## src/rtl/xy_chk_pkg.sv

```systemverilog
// Shared types for the xy response checker: FSM state encoding and the
// expected-value table entry layout.
package xy_chk_pkg;

  typedef enum logic [1:0] {
    IDLE = 2'd0,
    RUN  = 2'd1,
    DONE = 2'd2
  } chk_state_t;

  typedef struct packed {
    logic care;
    logic x;
    logic y;
  } exp_entry_t;

  localparam int unsigned MISMATCH_IDX_NONE = 0;

endpackage

```

## src/rtl/xy_exp_mem.sv

```systemverilog
// Expected-value table: synchronous write, asynchronous read, contents
// deliberately not reset so a table survives a run abort.
module xy_exp_mem
  import xy_chk_pkg::*;
#(
  parameter int DEPTH = 16,
  parameter int IDX_W = $clog2(DEPTH)
) (
  input  logic             clk,
  input  logic             we_i,
  input  logic [IDX_W-1:0] waddr_i,
  input  exp_entry_t       wdata_i,
  input  logic [IDX_W-1:0] raddr_i,
  output exp_entry_t       rdata_o
);

  exp_entry_t mem_q [DEPTH];

  always_ff @(posedge clk) begin
    if (we_i) mem_q[waddr_i] <= wdata_i;
  end

  assign rdata_o = mem_q[raddr_i];

endmodule

```

## config.mk

```make
export PLATFORM = asap7
export DESIGN_NAME = xy_exp_mem
export DESIGN_NICKNAME = d
export VERILOG_FILES = /design/src/rtl/xy_chk_pkg.sv /design/src/rtl/xy_exp_mem.sv
export SDC_FILE = /design/constraint.sdc
export NUM_CORES = 1
export LEC_CHECK = 0
export ABC_AREA = 1
export BUFFER_PORTS_ARGS = -buffer_cell BUFx4_ASAP7_75t_R
export CORE_ASPECT_RATIO = 2
export CORE_MARGIN = 1
export CORE_UTILIZATION = 56
export CORNER = BC
export DETAILED_ROUTE_END_ITERATION = 8
export PLACE_DENSITY = 0.76
export SYNTH_ARGS = -nofsm -noshare
export SYNTH_HDL_FRONTEND = slang
export SYNTH_SLANG_ARGS = --single-unit
```

## constraint.sdc

```tcl
# times in ps, capacitances in fF
create_clock -name clk -period 279 [get_ports clk]
set_clock_uncertainty 15 [all_clocks]
set_input_delay 13.95 -clock clk [delete_from_list [all_inputs] [get_ports clk]]
set_output_delay 13.95 -clock clk [all_outputs]
set_load 5 [all_outputs]
```

# After elaboration in Yosys (flattened, before gate mapping)
# Memory sizes are Yosys's and may differ from the RTL's.
# Cells that the tools add are included.
# Widths: inputs -> output; s select.
# op_classes
muxes	2
multipliers	0
order_cmp	0
shifts	0
addsub	0
reduce_logical	0
n_div	0
n_eq_ne	0
bitwise	0
# ops
op	count
$mux 1	2
# word_totals
ram_bits	48
romBits	0
memories	1
register_bits	0
elab_cells	3
latch_bits	0
in_bits	13
# mem_list
memory	depth	word_bits	read_ports	rd_clocked_by_memory_dff	wr	line_no	source
mem_q	16	3	1	0	1	xy_exp_mem.sv:17	exp_entry_t mem_q [DEPTH];

# Depth between registers and ports, before layout
# Gate-level depths: netlist of run 1.
# depth
word_depth	2
mapped_depth	8
mapped_depth_nobuf	6

# Worst setup path after synthesis of run 1
# Ideal clock, no wire load.
# synth_timing
path_kind	input to output
startpoint	in raddr_i[0]
endpoint	out rdata_o[0] in the netlist's numbering
cell_stages	8
setup_slack_ps	146.6
arrival_ps	103.5
path_buffers	2
required_time_ps	250.0
path_cell_list	BUFx6f -> INVx8 -> BUFx12f -> AOI21x1 -> OAI21x1 -> AOI21x1 -> NAND2x2 -> NAND2x2
# synth_rtl
item	line_no	source
from (decl)	xy_exp_mem.sv:13	input logic [IDX_W-1:0] raddr_i,
to (decl)	xy_exp_mem.sv:14	output exp_entry_t rdata_o

==> flow_metrics.tcl, run 1 <==
set metrics [dict create \
    seq_area_um2 14.0 \
    n_antenna_cell 0 \
    largest_register_ffs 48 \
    wl_m3_um 390 \
    cts.sinks 48 \
    drt-initial-drc-count 38 \
    routedWlPerCell_um 1.79 \
    period_minus_slack_ps 197 \
    tightest_slew_ps 64.7 \
    drv_cap 0 \
    finalWirelength_um 677 \
    grt_usage 0.0839 \
    drive_gt1_frac 0.296 \
    largest_register "mem_q" \
    drt_pass1_iterations 3 \
    cts_resized 0 \
    finalSetupTns_ps 0 \
    slew_violations 0 \
    timing.slew.headroom 0.798 \
    wirelength_m2_um 238 \
    critPathKind "reg -> out" \
    hold_path_class "in -> reg" \
    crit_chain "NAND2x1, AOI21x1, AOI21x1, NAND2x2, NAND2x2, BUFx4" \
    crit_fanout 2 \
    grt_overflow 0 \
    port-buffer-count 15 \
    die_area_um2 105 \
    period_share 0.706 \
    fp.dieW_um 7.77 \
    multi_input_area_um2 20.6 \
    dp_hpwl_um 471 \
    syn_inst 276 \
    fp-row-count 42 \
    start_kind "flip-flop" \
    cts.clk_slew.worst_paths_ps 20 \
    m4_length_um 29 \
    p_leak_nw 23.2 \
    power_density_nw_per_um2 18400 \
    grt_pass1_vias 2158 \
    final_common_cell "NAND2x1" \
    status "completed" \
    root_buffer "BUFx4" \
    synth.avg_cell_area_um2 0.135 \
    dp_slack_ps 95.5 \
    dieHeight_um 13.5 \
    arrival_ps 168 \
    ys_ff_latch 48 \
    hold_viol_final 0 \
    grt_pass1_wl_mm 1.06 \
    cp-end-kind "primary output" \
    numCtsBuffers 5 \
    ys_seq_area_frac 0.375 \
    design_power_total_mw 0.747 \
    syn_nets 289 \
    io_pins 16 \
    setup_viol 0 \
    area_growth_pct 8.87 \
    yosys_warnings 1 \
    r2r_cells 2 \
    drc 0 \
    grt_max_degree 24 \
    initial_utilization 0.575 \
    final_cell_count_no_fill 378 \
    required_ps 250 \
    synth.distinct_cells 21 \
    worst_slack_ps 81.9 \
    ant_nets 0 \
    hold_depth 4 \
    rsz0062_at_grt "false" \
    n_fill_cell 369 \
    clock.fmax_mhz 5070 \
    clock_latency_ps 42 \
    core-area_um2 64.9 \
    cp_slowest_cell "DFFHQNx1" \
    netlist_area_um2 37.3 \
    mostFrequentLayoutCells "NAND2x1 (58), DFFHQNx1 (48), AOI21x1 (33), OA21x2 (32), NOR2x1 (23)" \
    cts_tree "built" \
    htree_levels 2 \
    place_inst 363 \
    routabilityCongestion 0.509 \
    layout.nets 307 \
    max_stage_delay_ps 46 \
    viasPerCell 6.06 \
    top_regs "mem_q: 48 flops" \
    cts.path.max_buffers 2 \
    vias 2291 \
    power.ir.vdd_worst_mv 9.30 \
]
==> worst paths after layout <==
kind	slack, ps	start	end
max reg2reg	183	mem_q[0][0]	mem_q[0][0]
max	82	mem_q[6][2]	rdata_o[2]
min	2	waddr_i[2]	mem_q[1][1]
min reg2reg	29	mem_q[10][1]	mem_q[10][1]
==> critical path, delay by kind of cell, from the launching register on <==
| kind | cells | cell delay (ps) |
|---|---|---|
| compound gates | 2 | 24 |
| simple gates | 3 | 32 |
| flops | 1 | 46 |
| buf+inv | 1 | 21 |
==> where the power goes <==
group          internal, mW  switching, mW  leakage (nW)
clock network        0.0605         0.0812         0.554
registers             0.353         0.0483          6.97
logic                 0.110         0.0948          15.7
total                 0.523          0.224          23.2
==> logic make-up (layout without fill, tap and decap cells) <==
logic type | count (synthesis) | in the layout | share of synthesized area
AOI/OAI and AO/OA | 99 | 99 | 0.280
and+or+nand+nor | 105 | 105 | 0.273
DFF | 48 | 48 | 0.375
buffers and inverters | 24 | 42 | 0.0727
==> what timing repair did <==
item,in CTS,in global routing
hold buffers,8,0
setup endpoints to repair,0,0
setup buffers,0,0
hold endpoints to repair,46,0
==> Yosys cell counts, drive strengths merged <==
library cell	n	area [um^2]
BUF	12	2.00
AO21	22	1.92
NOR2	23	2.01
OAI21	12	1.40
AND2	11	1.20
INV	12	0.714
AOI21	33	3.85
AND3	6	0.875
NAND2	65	6.09
DFFHQN	48	14.0
OA21	32	3.27
==> per-stage QoR <==
stage          cell area [um^2]  hold WS, ps  utilization
2_1_floorplan              37.3         2.53            -
3_3_place_gp               39.3         29.6        0.606
3_5_place_dp               39.3         29.0        0.606
4_1_cts                    40.6        0.720        0.626
5_1_grt                    40.6         1.82        0.626
6_report                   40.6         1.70        0.626
==> layer usage <==
metal,global-route usage,share of wire,vias to the layer above
M7,0,0,-
M6,0,0,0
M5,0.0282,0.028,0
M4,0.0182,0.043,15
M3,0.198,0.58,60
M2,0.157,0.35,1273
M1,-,-,943
==> layout make-up <==
| class | instances | share of cell area |
|---|---|---|
| sequential | 48 | 0.344 |
| inverter | 12 | 0.0176 |
| timing repair buffer | 23 | 0.0520 |
| multi-input combinational | 204 | 0.507 |
| clock buffer | 7 | 0.0183 |
| tap | 84 | 0.0603 |
No activity file was read; power rests on OpenSTA's default activity.
==> run 2: changes to the inputs <==
--- a/config.mk
+++ b/config.mk
@@ -5,14 +5,14 @@
 export SDC_FILE = /design/constraint.sdc
 export NUM_CORES = 1
 export LEC_CHECK = 0
-export ABC_AREA = 1
+export ABC_AREA = 0
 export BUFFER_PORTS_ARGS = -buffer_cell BUFx4_ASAP7_75t_R
 export CORE_ASPECT_RATIO = 2
 export CORE_MARGIN = 1
-export CORE_UTILIZATION = 56
+export CORE_UTILIZATION = 54
 export CORNER = BC
 export DETAILED_ROUTE_END_ITERATION = 8
-export PLACE_DENSITY = 0.76
+export PLACE_DENSITY = 0.77
 export SYNTH_ARGS = -nofsm -noshare
 export SYNTH_HDL_FRONTEND = slang
 export SYNTH_SLANG_ARGS = --single-unit
==> constraint.sdc (replaced) <==
# times in ps, capacitances in fF
create_clock -name clk -period 165 [get_ports clk]
set_clock_uncertainty 15 [all_clocks]
set_input_delay 8.25 -clock clk [delete_from_list [all_inputs] [get_ports clk]]
set_output_delay 8.25 -clock clk [all_outputs]
set_load 5 [all_outputs]
==> run 2 against run 1 <==
Compared with the run above: the flow now finishes with violations (negative setup slack); die area decreased by 1.2%; utilization increased by 1.2 points; via count increased by 7.2%; global-route usage decreased by 0.69 points; synthesized cell count decreased by 0.72%; final area increased by 0.93%; sequential power increased by 68%; critical path type unchanged.
==> flow_metrics.tcl, run 2 <==
set metrics [dict create \
    viasPerCell 6.25 \
    grt_max_degree 17 \
    area_growth_pct 15.8 \
    multi_input_area_um2 17.9 \
    crit_fanout 2 \
    p_leak_nw 24.6 \
    rsz0062_at_grt "true" \
    largest_register "mem_q" \
    drt-initial-drc-count 48 \
    yosysMostFrequentCell "NAND2x1" \
    dp_hpwl_um 446 \
    grt_usage 0.0770 \
    hold_depth 4 \
    clock.fmax_mhz 4970 \
    placed_area_um2 38.3 \
    slew_violations 0 \
    synthTopCellsByCount "NAND2x1 (64), DFFHQNx1 (48), OA21x2 (36), INVx1 (26), OA211x2 (24)" \
    yosys_warnings 1 \
    min_from "waddr_i[3]" \
    synthFlopType "DFFHQNx1" \
    routabilityCongestion 0.493 \
    ant_nets 0 \
    largest_register_ffs 48 \
    r2r_cells 4 \
    ys_seq_area_frac 0.395 \
    hold_viol_final 0 \
    io_pins 16 \
    m4_length_um 36 \
    cp-end-kind "primary output" \
    cts.path.max_buffers 2 \
    grt_pass1_vias 2297 \
    design_power_total_mw 1.32 \
    cp_slowest_cell "DFFHQNx1" \
    netlist_area_um2 35.4 \
    n_antenna_cell 0 \
    routedWlPerCell_um 1.60 \
    ys_ff_latch 48 \
    cp-startpoint "mem_q[7][0]" \
    clock_latency_ps 43 \
    grt-busiest-layer "M3" \
    reg2reg_slack_ps 54 \
    synth.avg_cell_area_um2 0.129 \
    synth.top_cells.by_area "DFFHQNx1 (40%), NAND2x1 (16%), OA21x2 (10%)" \
    layout.nets 321 \
    htree_levels 2 \
    violations "negative setup slack" \
    status "finished, violations left" \
    port-buffer-count 15 \
    hold_end "mem_q[11][0]" \
    syn_nets 287 \
    synth.distinct_cells 22 \
    wirelength_m2_um 235 \
    vias 2456 \
    reg2reg_from "mem_q[7][1]" \
    fp-row-count 42 \
    critPathKind "reg -> out" \
    worst_slack_ps -36.1 \
    synthArstFlopShare 0 \
    synth_largest_area_cell "DFFHQNx1" \
    cts.clk_slew.worst_paths_ps 19 \
    drt_pass1_iterations 3 \
    numCtsBuffers 5 \
    hold_ws_ps 7.53 \
    finalWirelength_um 628 \
    power_density_nw_per_um2 32300 \
    final_common_cell "NAND2x1" \
    fp.dieW_um 7.73 \
    period_minus_slack_ps 201 \
    grt_overflow 0 \
    grt_use_m3 0.170 \
    wl_m3_um 341 \
    arrival_ps 178 \
    hold_path_class "in -> reg" \
    timing.slew.headroom 0.839 \
    drv_cap 0 \
    initial_utilization 0.551 \
    use_m4 0.0201 \
    start_kind "flip-flop" \
    yosysTopAreaCellShare 0.395 \
    n_fill_cell 344 \
    drive_gt1_frac 0.437 \
    grt_pass1_wl_mm 1.03 \
    dieHeight_um 13.5 \
    crit_family "compound AO/OA/AOI/OAI gates" \
    die_area_um2 104 \
    cts_tree "built" \
    max_stage_delay_ps 43 \
    crit_chain "NAND2x1, OA211x2, OA33x2, AND2x4, BUFx6f" \
    seq_area_um2 14.0 \
    cts.sinks 48 \
    setup_viol 3 \
    stdcell_area_um2 41.0 \
    period_share 1.22 \
    drc 0 \
    core-area_um2 64.3 \
    path_buf_inv 1 \
    mostFrequentLayoutCells "NAND2x1 (64), DFFHQNx1 (48), OA21x2 (36), INVx1 (26), OA211x2 (24)" \
    m2_usage 0.156 \
    tightest_slew_ps 51.5 \
    top_regs "mem_q: 48 flops" \
    required_ps 142 \
    rr_endpoint "mem_q[7][1]" \
    syn_inst 274 \
    power.ir.vdd_worst_mv 17.9 \
    root_buffer "BUFx4" \
]
[run 2: changes by cell type in the layout (fill, tap and decap cells not counted), sizes merged, moves of 4 or more]
cell | previous run | this run
AOI21 | 33 | 0
BUF | 30 | 55
OA211 | 0 | 24
INV | 12 | 30
OAI21 | 12 | 0
NOR2 | 23 | 12
AO21 | 22 | 12
AND2 | 11 | 3
OA33 | 0 | 6
OR5 | 0 | 6
OR4 | 0 | 5
OA21 | 32 | 36
[run 2: tightest hold or removal path, stage by stage]
cell and delay, ps:
BUFx2 10, BUFx4 21, AND3x4 22, AO21x1 15
[run 2: power breakdown]
| group | internal, mW | total, mW | switching [mW] |
|---|---|---|---|
| Clock | 0.103 | 0.239 | 0.136 |
| Combinational | 0.261 | 0.414 | 0.153 |
| Sequential | 0.597 | 0.673 | 0.0759 |
| Total | 0.961 | 1.32 | 0.364 |
[run 2: final cells by class]
cell class / count / area share
well taps: 84 / 0.0597
clock buffers: 8 / 0.0188
multi-input cells: 176 / 0.436
repair buffers: 47 / 0.111
inverters: 30 / 0.0338
flip-flops and latches: 48 / 0.341
[run 2: metal layers]
| layer | vias to the layer above | share of wire |
|---|---|---|
| M5 | 0 | 0.024 |
| M4 | 14 | 0.057 |
| M1 | 993 | - |
| M3 | 90 | 0.54 |
| M6 | 0 | 0 |
| M7 | - | 0 |
| M2 | 1359 | 0.37 |
[run 2: timing repair]
item / CTS / global route
setup buffers: 8 / 3
gates resized for setup: 6 / 0
pin swaps: 5 / 0
endpoints found under the hold margin: 48 / 0
endpoints found under the setup margin: 3 / 3
hold buffers: 11 / 0
gates cloned: 0 / 0
[run 2: logic make-up (layout without fill, tap and decap cells)]
group	count (synthesis)	count (layout)	synth area share
flip-flops	48	48	0.395
buffers and inverters	50	85	0.100
AO/OA/AOI/OAI	78	78	0.237
AND/OR/NAND/NOR	98	98	0.267
[run 2: worst max path at each step]
| stage | slack [ps] | cells past startpoint | end |
|---|---|---|---|
| 2_1_floorplan | 25 | 4 | rdata_o[1] |
| 5_1_grt | -41 | 5 | rdata_o[0] |
| 3_5_place_dp | -3 | 7 | rdata_o[2] |
| 4_1_cts | -37 | 5 | rdata_o[0] |
| 6_report | -36 | 5 | rdata_o[0] |
| 3_3_place_gp | -2 | 7 | rdata_o[2] |
[run 2: metrics by stage]
step / utilization / setup slack, ps / std cells / TNS, ps
after floorplan: - / 24.6 / 274 / 0
after global placement: 0.596 / -2.20 / 363 / -5.82
after detailed placement: 0.596 / -2.97 / 363 / -8.49
after CTS: 0.634 / -36.5 / 390 / -108
after global routing: 0.638 / -41.1 / 393 / -121
final: 0.638 / -36.1 / 393 / -107
==> run 3: changes to the inputs <==
==> constraint.sdc (replaced) <==
# times in ps, capacitances in fF
create_clock -name clk -period 165 [get_ports clk]
set_clock_uncertainty 15 [all_clocks]
set_input_delay 33 -clock clk [delete_from_list [all_inputs] [get_ports clk]]
set_output_delay 33 -clock clk [all_outputs]
set_load 5 [all_outputs]
==> run 3 against run 2 <==
Compared with the run above: the run still ends with negative setup slack unresolved; setup slack got worse by 25 ps; register-to-register slack worse by 4 ps; via count increased by 2.9%; critical path type unchanged; highest routed layer unchanged.
==> flow_metrics.tcl, run 3 (synthesis results as in run 2) <==
set metrics [dict create \
    status "finished, violations left" \
    violations "negative setup slack" \
    r2r_cells 4 \
    vias 2528 \
    fp-row-count 42 \
    utilization 0.684 \
    tightest_slew_ps 47.0 \
    viasPerCell 5.95 \
    rsz0062_at_grt "true" \
    drv_cap 0 \
    grt_usage 0.0821 \
    min_from "wdata_i[0]" \
    die_area_um2 104 \
    max_stage_delay_ps 43 \
    placed_area_um2 42.5 \
    dieHeight_um 13.5 \
    fp.dieW_um 7.73 \
    grt_pass1_wl_mm 1.08 \
    slew_violations 0 \
    mostFrequentLayoutCells "NAND2x1 (64), BUFx3 (60), DFFHQNx1 (48), OA21x2 (36), INVx1 (26)" \
    reg2reg_slack_ps 50 \
    hold_path_class "in -> reg" \
    required_ps 117 \
    n_antenna_cell 0 \
    initial_utilization 0.551 \
    dp_hpwl_um 498 \
    finalWirelength_um 659 \
    timing.slew.headroom 0.853 \
    hold_end "mem_q[14][0]" \
    arrival_ps 178 \
    root_buffer "BUFx4" \
    period_minus_slack_ps 226 \
    area_growth_pct 24.1 \
    drive_gt1_frac 0.490 \
    clock_latency_ps 42 \
    cts.clk_slew.worst_paths_ps 20 \
    hold_depth 2 \
    multi_input_area_um2 17.9 \
    numCtsBuffers 5 \
    htree_levels 2 \
    power.ir.vdd_worst_mv 20.4 \
    largest_register "mem_q" \
    cts.sinks 48 \
    crit_chain "NAND2x1, OA211x2, OA33x2, AND2x4, BUFx6f" \
    drc 0 \
    drt-initial-drc-count 70 \
    rr_endpoint "mem_q[5][0]" \
    drt_pass1_iterations 4 \
    final_common_cell "NAND2x1" \
    cp_slowest_cell "DFFHQNx1" \
    largest_register_ffs 48 \
    layout.nets 353 \
    finalSetupTns_ps -182 \
    cts.path.max_buffers 2 \
    stdcell_area_um2 44.0 \
    seq_area_um2 14.0 \
    worst_slack_ps -60.9 \
    dp_slack_ps -56.3 \
    start_kind "flip-flop" \
    cts_tree "built" \
    p_leak_nw 27.2 \
    clock.fmax_mhz 4430 \
    n_fill_cell 351 \
    setup_viol 3 \
    ant_nets 0 \
    port-buffer-count 15 \
    period_share 1.37 \
    routabilityCongestion 0.526 \
    io_pins 16 \
    cp-end-kind "primary output" \
    routedWlPerCell_um 1.55 \
    reg2reg_from "mem_q[5][0]" \
    core-area_um2 64.3 \
    top_regs "mem_q: 48 flops" \
    power_density_nw_per_um2 32500 \
    grt_pass1_vias 2381 \
    hold_viol_final 0 \
    grt_overflow 0 \
    critPathKind "reg -> out" \
    grt_max_degree 21 \
    crit_fanout 2 \
]
## run 3: changes by cell type in the layout (fill, tap and decap cells not counted), sizes merged
cell  delta
BUF     +32
## run 3: layout make-up
cell class | count | area share
Clock buffer | 8 | 0.0176
Inverter | 30 | 0.0315
Multi-Input combinational cell | 176 | 0.406
Timing Repair Buffer | 79 | 0.170
Tap cell | 84 | 0.0557
Sequential cell | 48 | 0.318
## run 3: timing repair
action                                  in CTS  in global routing
pin swaps                                    7                  0
cloned                                       0                  0
hold buffers                                 0                  0
gates resized for setup                      6                  0
endpoints found under the setup margin       3                  3
setup buffers                                4                  2
## run 3: routing by layer
layer / track usage / routed length [um] / vias up
M1: - / - / 1057
M2: 0.166 / 238 / 1364
M3: 0.183 / 367 / 98
M4: 0.0230 / 41 / 9
M5: 0.0231 / 11 / 0
M6: 0 / 0 / 0
M7: 0 / 0 / -
## run 3: critical path: cells and delay by family (launching register included)
kind	cells	cell delay (ps)
compound gates	2	55
flops	1	43
simple gates	2	23
buf+inv	1	13
## run 3: metrics by stage
| step | total power, mW | instances | hold WS [ps] |
|---|---|---|---|
| 6_report | 1.43 | 425 | 3.35 |
| 2_1_floorplan | 0.997 | 274 | 21.6 |
| 3_5_place_dp | 1.18 | 411 | 32.2 |
| 5_1_grt | 1.47 | 425 | 3.60 |
| 4_1_cts | 1.43 | 423 | 4.66 |
| 3_3_place_gp | 1.17 | 411 | 32.5 |
## run 3: worst max-delay path by stage
stage,startpoint,to,cells after the start,slack (ps)
final,mem_q[13][2],rdata_o[2],5,-61
after global routing,mem_q[13][2],rdata_o[2],5,-65
after CTS,mem_q[13][2],rdata_o[2],5,-61
after detailed placement,raddr_i[0],rdata_o[2],7,-56
after global placement,raddr_i[0],rdata_o[1],7,-54
after floorplan,raddr_i[0],rdata_o[1],5,-10
## run 3: where the power goes
group / internal (mW) / switching, mW / total (mW)
Clock: 0.103 / 0.139 / 0.242
Combinational: 0.341 / 0.184 / 0.524
Sequential: 0.596 / 0.0659 / 0.662
Total: 1.04 / 0.388 / 1.43
